--- src/rtl/merge_control.sv ---
// merge_control -- decision unit of the 2-way streaming merger.
//
// Each cycle picks which input FIFO head (A or B) feeds the next 16-tuple
// block into the bitonic network. It also decides whether the pipeline
// stalls, and which half of the network output goes downstream.
//
// A block whose lowest tuple is all-zero terminates a run. Runs are merged
// pairwise up to their terminators. The terminator pair is then consumed
// over two cycles:
//   - A's terminator, while flushing the held larger half;
//   - then B's terminator.
//
// Ports:
//   i_clk            clock, state changes on rising edge
//   i_rst_n          synchronous active-low reset
//   i_fifo_out_full  downstream cannot accept a block this cycle
//   i_a_min_zero     FIFO A head is a terminator
//   i_b_min_zero     FIFO B head is a terminator
//   i_a_lte_b        key(A head lowest) <= key(B head lowest)
//   i_a_empty        FIFO A has no valid head
//   i_b_empty        FIFO B has no valid head
//   select_A         1 = dequeue/use A head, 0 = dequeue/use B head
//   stall            1 = no dequeue, pipeline holds
//   switch_output    1 = emit larger half of network output, 0 = smaller half
module merge_control (
  input  logic i_clk,
  input  logic i_rst_n,
  input  logic i_fifo_out_full,
  input  logic i_a_min_zero,
  input  logic i_b_min_zero,
  input  logic i_a_lte_b,
  input  logic i_a_empty,
  input  logic i_b_empty,
  output logic select_A,
  output logic stall,
  output logic switch_output
);

  typedef enum logic [0:0] {
    MERGE   = 1'b0,
    FLUSH_B = 1'b1
  } state_e;

  state_e state_q, state_d;

  // Outputs are combinational so the dequeue lands in the same cycle as the
  // decision; only the MERGE/FLUSH_B phase is registered.
  always_comb begin
    state_d       = state_q;
    select_A      = 1'b0;
    stall         = 1'b1;
    switch_output = 1'b0;

    if (!i_rst_n) begin
      // Outputs held at their safe values; any flush in progress is dropped.
      state_d = MERGE;
    end else begin
      case (state_q)
        MERGE: begin
          stall = i_fifo_out_full | i_a_empty | i_b_empty;
          if (i_a_min_zero && i_b_min_zero) begin
            // Both runs ended: take A's terminator and flush the held
            // larger half, then consume B's terminator next cycle.
            select_A      = 1'b1;
            switch_output = !stall;
            if (!stall) state_d = FLUSH_B;
          end else if (i_a_min_zero) begin
            select_A = 1'b0;
          end else if (i_b_min_zero) begin
            select_A = 1'b1;
          end else begin
            select_A = i_a_lte_b;
          end
        end

        FLUSH_B: begin
          // Only B's head matters here; A may be empty without stalling.
          stall = i_fifo_out_full | i_b_empty;
          if (!stall) state_d = MERGE;
        end

        default: state_d = MERGE;
      endcase
    end
  end

  always_ff @(posedge i_clk) begin
    if (!i_rst_n) state_q <= MERGE;
    else          state_q <= state_d;
  end

endmodule

--- config.mk ---
export PLATFORM = ihp-sg13g2
export DESIGN_NAME = merge_control
export DESIGN_NICKNAME = d
export VERILOG_FILES = /design/src/rtl/merge_control.sv
export SDC_FILE = /design/constraint.sdc
export NUM_CORES = 1
export LEC_CHECK = 0
export ABC_AREA = 1
export BUFFER_PORTS_ARGS = -buffer_cell sg13g2_buf_2
export CAP_MARGIN = 25
export CORE_AREA = 20 20 83 86
export CTS_CLUSTER_DIAMETER = 40
export CTS_CLUSTER_SIZE = 7
export DETAILED_ROUTE_END_ITERATION = 8
export DIE_AREA = 0 0 103 106
export GPL_ROUTABILITY_DRIVEN = 0
export SKIP_CTS_REPAIR_TIMING = 1
export SYNTH_ARGS = -nofsm -noshare
export SYNTH_HDL_FRONTEND = slang
export SYNTH_SLANG_ARGS = --single-unit
--- constraint.sdc ---
create_clock -name i_clk -period 0.8 [get_ports i_clk]
set_input_delay 0.16 -clock i_clk [delete_from_list [all_inputs] [get_ports i_clk]]
set_output_delay 0.16 -clock i_clk [all_outputs]
set_load 0.05 [all_outputs]
==> results of run 1 <==
## metrics by stage
| stage | setup slack [ns] | utilization, % | total power (µW) | std cells | instance area, µm² |
|---|---|---|---|---|---|
| after global routing | 0.00004202 | 8.221 | 118.1 | 30 | 310.3 |
| after global placement | 0.03866 | 8.221 | 112.7 | 30 | 310.3 |
| after CTS | 0.03588 | 8.221 | 114.4 | 30 | 310.3 |
| after floorplan | 0.03660 | - | 93.33 | 20 | 219.5 |
| after detailed placement | 0.03752 | 8.221 | 114.2 | 30 | 310.3 |
| final | 0.04300 | 8.221 | 113.9 | 30 | 310.3 |
## power groups by stage
stage | clock (µW) | combinational, µW | sequential, µW
floorplan | 0 | 23.4 | 70.0
global placement | 0 | 42.7 | 70.0
detailed placement | 0 | 44.2 | 70.0
CTS | 0 | 44.3 | 70.0
global route | 0 | 48.0 | 70.1
## layout by cell type, fill, tap and decap left out
master,Yosys,routed
nand2_2,3,3
o21ai_1,1,1
tiehi,1,1
nand2_1,2,2
nor2b_1,1,1
nor2_1,1,1
inv_4,3,3
inv_1,2,2
buf_2,0,10
nor2_2,2,2
dfrbpq_1,1,1
nand3_1,1,1
a21oi_1,1,1
inv_2,1,1
## worst max-delay path by stage
stage | startpoint | to | slack (ns) | depth (start not counted)
2_1_floorplan | state_q | stall | 0.04 | 1
3_3_place_gp | i_b_empty | switch_output | 0.04 | 7
3_5_place_dp | i_a_empty | switch_output | 0.04 | 7
4_1_cts | i_a_empty | switch_output | 0.04 | 7
5_1_grt | i_b_empty | switch_output | 0.00004 | 7
6_report | i_a_empty | switch_output | 0.04 | 7
## per-layer routing
layer	up-vias	routed length, µm	global-route usage [%]
Metal1	76	-	-
Metal2	37	345	2.069
Metal3	0	296	1.382
Metal4	0	0	0
Metal5	-	0	0
## cell usage after synthesis (all sizes together)
cell / n
a21oi: 1
o21ai: 1
tiehi: 1
inv: 6
nor2: 3
nand3: 1
nor2b: 1
nand2: 5
dfrbpq: 1
## layout make-up
cell class                      instances  area share [%]
Timing Repair Buffer                   10           29.24
Multi-Input combinational cell         12           36.26
Inverter                                6           16.37
Sequential cell                         1           15.79
Tie cell                                1           2.339
## critical path: cells and delay by family
kind | cells | cell delay (ns)
buf+inv | 4 | 0.27
simple gates | 3 | 0.17
## kinds of logic (layout without fill, tap and decap cells)
logic type / Yosys count / in the layout / synth area share [%]
flops: 1 / 1 / 22.31
simple gates: 10 / 10 / 42.98
other cells: 1 / 1 / 3.306
compound gates: 2 / 2 / 8.264
buf+inv: 6 / 16 / 23.14
==> results.md, run 1 <==
* Die W at between 100 and 150 µm
* Die area at approximately 0.011 mm²
* Routed WL per cell at ~21 µm
* WHS Path Cells at 2
* Area delta synth->final at 41.32%
* Net Sw Frac at 22.81%
* Hold_sp: state_q
* Fin crit period at 0.7570 ns
* Sw Pwr at 25.98 µW
* Critical Path RT at 0.64 ns
* Antenna violations before repair at 0
* # nets final at 40
* Status: finished, final reports clean
* Number of diodes at 0
* Worst clock skew at 0 ns
* I/O Pins at 11
* Peak supply drop at approximately 0.0022 V
* TNS Setup at 0 ns
* # rows at 16
* Final setup viols at 0
* Share of power burned in registers at 61.5%
* Max Slew Vio Count at 0
* DR vias at 113
* CP endpoint kind: output pin
* Crit-path max FO at 2
* Internal at 87.67 µW
* Sequential fraction of the synthesis area at between 20% and 30%
* Cell count after synthesis at 20
* Max Freq at ~1.3 GHz
* Synthesized area per cell at around 11 µm²
* Worst r2r path cells at 5
* Dominant cell type by area after synthesis: dfrbpq_1
* Synth Cell Area at 219.5 µm²
* Top Registers: state_q (1)
* Biggest register: state_q
* Logic power comb at 43.6 µW
* Rel. slew slack at a little over nine tenths
* Multi-input logic area at 112.5 µm²
* Worst Path Arrival at around 0.60 ns
* Global route overflow at 0
* Core Footprint at about 0.0038 mm²
* Seq. cell area at a little under 50 µm²
* Comb pwr share at between 30% and 40%
* Hold Path Sink: state_q
* RSZ-0062 raised after global routing: false
* Max incr delay on CP at roughly 0.14 ns
* Hold Worst Slack at around 0.34 ns
* Drt total wl at around 640 µm
* Pin count of the biggest net entering global routing at 4
* Well-Tap Cells at 0
* Flop-to-flop setup slack at between 0.2 and 0.3 ns
* First-pass GRT wire length at about 970 µm
* Min-delay worst type: reg -> reg
* Detailed Routing Iterations Pass 1 at 2
* Worst-Margin Slew at between 0.1 and 0.15 ns
* Hold Fails Final Rpt at 0
* CP Class: in -> out
* DRC violation count after routing at 0
* Pwr per Cell Area at around 370 mW/mm²
* Final Cycle Share at between 90% and 100%
* Vias in the first global route at around 130
* Worst-path clk slew at 0 ns
* Largest cells by area after synthesis: dfrbpq_1 (22%), inv_4 (15%), nand2_2 (15%), nor2_2 (9.9%), nand2_1 (6.6%)
* Leakage at about 0.22 µW
* Yosys top cell area share at 22.31%
* Seq. pwr at 70.0 µW
* Yosys reg bits at 1
* Syn nets at 28
* DP HPWL at 615.2 µm
* Chip height at roughly 110 µm
* Startpoint Class: primary input
* Iter 0 DRT Violations at 12
* Port Buf Inserts at 10
* Total GRT Usage at 0.8381%
* Initial Util at around 5.8%
* Critical-path cell list: buf_2 > inv_4 > nand2_1 > nor2_2 > nand2_2 > inv_1 > buf_2
* FF-to-FF Start: state_q
* Routed vias/inst at between 3 and 4
* Worst skew pair latency at 0 ns
* End of the worst register-to-register path: state_q
* Yosys cell types at 13
* Yosys warnings at 1
* Main power-consuming group: registers
* Worst path most repeated cell: buf_2
* Max reg flops at 1
* Share of cells above drive strength 1 at a little over three fifths
* Post-route ant nets at 0
* Filler cell count at 298
* Cell at the slowest stage of the critical path: buf_2
* Max-fanout violation count at 0
* Maxcap violations at 0
Power figures use the tool's default switching activity.
==> run 2, diff against run 1 <==
--- a/config.mk
+++ b/config.mk
@@ -14,6 +14,7 @@
 export DETAILED_ROUTE_END_ITERATION = 8
 export DIE_AREA = 0 0 103 106
 export GPL_ROUTABILITY_DRIVEN = 0
+export PLACE_DENSITY = 0.3
 export SKIP_CTS_REPAIR_TIMING = 1
 export SYNTH_ARGS = -nofsm -noshare
 export SYNTH_HDL_FRONTEND = slang
==> constraint.sdc (replaced) <==
create_clock -name i_clk -period 0.9 [get_ports i_clk]
set_input_delay 0.18 -clock i_clk [delete_from_list [all_inputs] [get_ports i_clk]]
set_output_delay 0.18 -clock i_clk [all_outputs]
set_load 0.05 [all_outputs]
==> results.md, run 2 (synthesized netlist as in run 1, its figures left out) <==
* Worst-Margin Slew at 0.1169 ns (-0.004668 ns)
* Placement Cell Area at 310.3 µm² (unchanged)
* Net Sw Frac at 22.08% (-0.73 points)
* Chip height at 106 µm (unchanged)
* Peak supply drop at 0.0006574 V (-70%)
* Commonest non-fill, non-tap cell in the layout: buf_2
* Main power-consuming group: registers
* Critical Path RT at 0.72 ns (+0.08 ns)
* End of the worst register-to-register path: state_q
* Routed WL per cell at 20.10 µm (-6.1%)
* CP top delay family: buffers and inverters
* Iter 0 DRT Violations at 4 (-8)
* Fin crit period at a little under 0.8 ns
* Hold_sp: state_q
* Antenna violations before repair at 0 (unchanged)
* Port Buf Inserts at 10 (unchanged)
* Max Slew Vio Count at 0 (unchanged)
* Worst Path Arrival at 0.61 ns (about the same)
* Metal3 wire len at 198 µm (-33%)
* Routed vias/inst at 3.733 (-0.88%)
* Buf/Inv on CP at 4 (unchanged)
* Hold Fails Final Rpt at 0 (unchanged)
* CP endpoint kind: output pin
* Crit-path max FO at 3 (+1)
* Worst r2r path cells at 5 (unchanged)
* Max reg flops at 1 (unchanged)
* Rel. slew slack at 95.34% (+0.19 points)
* Comb pwr share at 37.7% (-0.6 points)
* Total GRT Usage at 0.7899% (-0.048 points)
* Max-fanout violation count at 0 (unchanged)
* Internal at 77.92 µW (-11%)
* Most frequent cells in the layout: buf_2 (10), inv_4 (3), nand2_2 (3)
* Sw Pwr at 22.14 µW (-15%)
* Final worst slack at 0.1079 ns (+0.06489 ns)
* DR vias at 112 (-0.88%)
* Min-delay worst type: reg -> reg
* DP HPWL at 593.1 µm (-3.6%)
* Startpoint Class: primary input
* Hold Path Sink: state_q
* Maxcap violations at 0 (unchanged)
* FF-to-FF Start: state_q
* Pwr per Cell Area at 323.2 mW/mm² (-12%)
* Routed wl Metal4 at 0 µm (unchanged)
* Final Cycle Share at approximately nine tenths
* Leakage at 0.2149 µW (-0.55%)
* Share of cells above drive strength 1 at 63.33% (unchanged)
* TNS Setup at 0 ns (unchanged)
* # rows at 16 (unchanged)
* Vias in the first global route at 144 (+9.1%)
* First-pass GRT wire length at 950 µm (-2.3%)
* DRC violation count after routing at 0 (unchanged)
* Area delta synth->final at 41.32% (unchanged)
* Seq. pwr at 62.2 µW (-11%)
* Status: finished, final reports clean
* Detailed Routing Iterations Pass 1 at 2 (unchanged)
* Biggest register: state_q
* Global route overflow at 0 (unchanged)
* Final core occ at 8.221% (unchanged)
* Pin count of the biggest net entering global routing at 4 (unchanged)
* Dpl cells at 30 (unchanged)
* Initial Util at 5.817% (unchanged)
* RSZ-0062 raised after global routing: false
* Worst skew pair latency at 0 ns (unchanged)
* CP Class: in -> out
* Metal2 WL at 404 µm (+17%)
* I/O Pins at 11 (unchanged)
* # nets final at 40 (unchanged)
* Post-Layout Cell Count at 30 (unchanged)
* Die area at 0.01092 mm² (unchanged)
* Die W at 103 µm (unchanged)
* Share of power burned in registers at 62.1% (+0.6 points)
* Core Footprint at 0.003774 mm² (unchanged)
* Number of diodes at 0 (unchanged)
* Cell at the slowest stage of the critical path: buf_2
* Well-Tap Cells at 0 (unchanged)
* Fin area at 310.3 µm² (unchanged)
* Final setup viols at 0 (unchanged)
* Critical-path cell list: buf_2 > inv_4 > nand2_2 > nor2_2 > nand2_2 > inv_1 > buf_2
* WHS Path Cells at 2 (unchanged)
* Top Registers: state_q (1)
* Flop-to-flop setup slack at 0.36 ns (+0.10 ns)
* Max Freq at approximately 1.3 GHz
* Drt total wl at 603 µm (-6.1%)
* Logic power comb at 37.8 µW (-13%)
* Max incr delay on CP at 0.14 ns (about the same)
* Worst clock skew at 0 ns (unchanged)
* Place WS at 0.09073 ns (+0.05321 ns)
* Post-route ant nets at 0 (unchanged)
* Worst-path clk slew at 0 ns (unchanged)
[run 2: cell counts in the layout (fill, tap and decap cells not counted)]
No cell type changed its count.
[run 2: through the flow]
| step | hold WS (ns) | power, µW |
|---|---|---|
| 2_1_floorplan | 0.2891 | 82.96 |
| 3_3_place_gp | 0.3483 | 100.8 |
| 3_5_place_dp | 0.3451 | 100.9 |
| 4_1_cts | 0.3471 | 101.0 |
| 5_1_grt | 0.3893 | 104.5 |
| 6_report | 0.3393 | 100.3 |
[run 2: final cells by class]
type	count	area (µm²)
inverter	6	50.80
fill	301	3464
tie	1	7.258
timing repair buffer	10	90.72
multi-input combinational	12	112.5
sequential	1	48.99
[run 2: worst max-delay path by stage]
stage	from	end	slack (ns)	depth (start not counted)
2_1_floorplan	state_q	stall	0.12	1
3_3_place_gp	i_b_empty	switch_output	0.09	7
3_5_place_dp	i_b_empty	switch_output	0.09	7
4_1_cts	i_b_empty	switch_output	0.09	7
5_1_grt	i_fifo_out_full	switch_output	0.05	7
6_report	i_b_empty	switch_output	0.11	7
[run 2: power groups by stage]
stage | Clock (µW) | Combinational (µW) | Sequential [µW]
after global routing | 0 | 42.2 | 62.3
after global placement | 0 | 38.6 | 62.3
after CTS | 0 | 38.8 | 62.3
after detailed placement | 0 | 38.6 | 62.3
after floorplan | 0 | 20.8 | 62.2
[run 2: tightest hold or removal path: stages, from the launching register on]
cell and delay [ns]:
dfrbpq_1 0.19, nand3_1 0.06, nand2_1 0.05
[run 2: metal layers]
metal	GRT usage, %	part of all wire [%]	vias up
Metal5	0	0	-
Metal2	2.345	67	35
Metal4	0	0	0
Metal3	1.020	33	0
Metal1	-	-	77
==> run 3, diff against run 2 <==
==> constraint.sdc (replaced) <==
create_clock -name i_clk -period 0.9 [get_ports i_clk]
set_input_delay 0.18 -clock i_clk [delete_from_list [all_inputs] [get_ports i_clk]]
set_output_delay 0.18 -clock i_clk [all_outputs]
set_load 0.01 [all_outputs]
==> results.md, run 3 (synthesized netlist as in run 1, its figures left out) <==
* FF-to-FF Start: state_q
* RSZ-0062 raised after global routing: false
* Worst-Margin Slew at 0.08609 ns (-0.03086 ns)
* Flop-to-flop setup slack at 0.36 ns (about the same)
* Status: finished, final reports clean
* Initial Util at 5.817% (unchanged)
* Sw Pwr at 16.22 µW (-27%)
* Most frequent cells in the layout: buf_2 (10), inv_4 (3), nand2_2 (3)
* I/O Pins at 11 (unchanged)
* Rel. slew slack at 96.57% (+1.2 points)
* Worst Path Arrival at 0.55 ns (-0.06 ns)
* Final setup viols at 0 (unchanged)
* Maxcap violations at 0 (unchanged)
* Iter 0 DRT Violations at 8 (+4)
* Area delta synth->final at 41.32% (unchanged)
* Port Buf Inserts at 10 (unchanged)
* Critical Path RT at 0.72 ns (about the same)
* # rows at 16 (unchanged)
* Hold_sp: state_q
* CP top delay family: buffers and inverters
* Comb pwr share at 33.7% (-4.0 points)
* Vias in the first global route at 146 (+1.4%)
* Routed vias/inst at 3.900 (+4.5%)
* Worst skew pair latency at 0 ns (unchanged)
* Number of diodes at 0 (unchanged)
* Internal at 77.77 µW (-0.19%)
* Final Cycle Share at 81.50% (-6.5 points)
* Critical-path cell list: buf_2 > inv_4 > nand2_2 > nor2_2 > nand2_2 > inv_1 > buf_2
* # nets final at 40 (unchanged)
* Max-fanout violation count at 0 (unchanged)
* Main power-consuming group: registers
* Buf/Inv on CP at 4 (unchanged)
* Max reg flops at 1 (unchanged)
* Drt total wl at 616 µm (+2.2%)
* Fin crit period at 0.7335 ns (-0.05862 ns)
* DR vias at 117 (+4.5%)
* Net Sw Frac at 17.21% (-4.9 points)
* Global route overflow at 0 (unchanged)
* Worst r2r path cells at 5 (unchanged)
* First-pass GRT wire length at 986 µm (+3.8%)
* Peak supply drop at 0.001512 V (+130%)
* Die area at 0.01092 mm² (unchanged)
* Cell at the slowest stage of the critical path: buf_2
* CP endpoint kind: output pin
* CP Class: in -> out
* Commonest non-fill, non-tap cell in the layout: buf_2
* Hold Fails Final Rpt at 0 (unchanged)
* Hold Path Sink: state_q
* Pwr per Cell Area at 303.6 mW/mm² (-6.1%)
* Detailed Routing Iterations Pass 1 at 2 (unchanged)
* DP HPWL at 606.6 µm (+2.3%)
* Post-route ant nets at 0 (unchanged)
* Worst-path clk slew at 0 ns (unchanged)
* Die W at 103 µm (unchanged)
* WHS Path Cells at 2 (unchanged)
* Core Footprint at 0.003774 mm² (unchanged)
* Worst clock skew at 0 ns (unchanged)
* Leakage at 0.2161 µW (+0.55%)
* Well-Tap Cells at 0 (unchanged)
* Seq. pwr at 62.2 µW (about the same)
* Antenna violations before repair at 0 (unchanged)
* Min-delay worst type: reg -> reg
* Chip height at 106 µm (unchanged)
* Max Freq at 1.363 GHz (+8.0%)
* Share of cells above drive strength 1 at 63.33% (unchanged)
* DRC violation count after routing at 0 (unchanged)
* Logic power comb at 31.8 µW (-16%)
* Startpoint Class: primary input
* Max Slew Vio Count at 0 (unchanged)
* Filler cell count at 298 (-1.0%)
* TNS Setup at 0 ns (unchanged)
* Top Registers: state_q (1)
* Total GRT Usage at 0.8284% (+0.039 points)
* Pin count of the biggest net entering global routing at 4 (unchanged)
* Max incr delay on CP at 0.08 ns (-0.06 ns)
* Crit-path max FO at 3 (unchanged)
* Biggest register: state_q
* Routed WL per cell at 20.53 µm (+2.2%)
* End of the worst register-to-register path: state_q
* Pwr Total at 94.21 µW (-6.1%)
* Share of power burned in registers at 66.1% (+4.0 points)
run 3: cell counts in the layout (fill, tap and decap cells not counted):
No cell type changed its count.
run 3: layout make-up:
class                           count  area [µm²]  share of cell area (%)
Tie cell                            1       7.258                   2.339
Multi-Input combinational cell     12       112.5                   36.26
Timing Repair Buffer               10       90.72                   29.24
Inverter                            6       50.80                   16.37
Sequential cell                     1       48.99                   15.79
run 3: power by group through the flow:
| stage | clock [µW] | combinational, µW | sequential (µW) |
|---|---|---|---|
| after floorplan | 0 | 14.2 | 62.2 |
| after global placement | 0 | 32.1 | 62.3 |
| after detailed placement | 0 | 32.3 | 62.2 |
| after CTS | 0 | 32.3 | 62.2 |
| after global routing | 0 | 36.1 | 62.3 |
run 3: metal layers:
layer   vias up  routed length (µm)  share of wire, %  GRT usage, %
Metal5        -                   0                 0             0
Metal4        0                   0                 0             0
Metal3        0                 213                35         1.020
Metal2       41                 403                65         2.529
Metal1       76                   -                 -             -
run 3: how the worst max path moves through the flow:
stage | startpoint | depth (start not counted) | slack [ns] | end
2_1_floorplan | state_q | 5 | 0.30 | switch_output
3_3_place_gp | i_a_empty | 7 | 0.15 | switch_output
3_5_place_dp | i_a_empty | 7 | 0.16 | switch_output
4_1_cts | i_a_empty | 7 | 0.15 | switch_output
5_1_grt | i_b_empty | 7 | 0.09 | switch_output
6_report | i_b_empty | 7 | 0.17 | switch_output
run 3: metrics by stage:
step                hold slack [ns]  instances  setup slack, ns  util [%]  area (µm²)
floorplan                    0.2891         20           0.3024         -       219.5
global placement             0.3527         30           0.1536     8.221       310.3
detailed placement           0.3355         30           0.1559     8.221       310.3
CTS                          0.3373         30           0.1541     8.221       310.3
global route                 0.3684         30          0.09252     8.221       310.3
finish                       0.3340         30           0.1665     8.221       310.3
run 3: worst register-to-register path: stages (launching register included):
cell and delay [ns]:
dfrbpq_1 0.19, inv_4 0.03, nand2_2 0.05, nor2_2 0.07, nand2_2 0.05, nand2_1 0.03
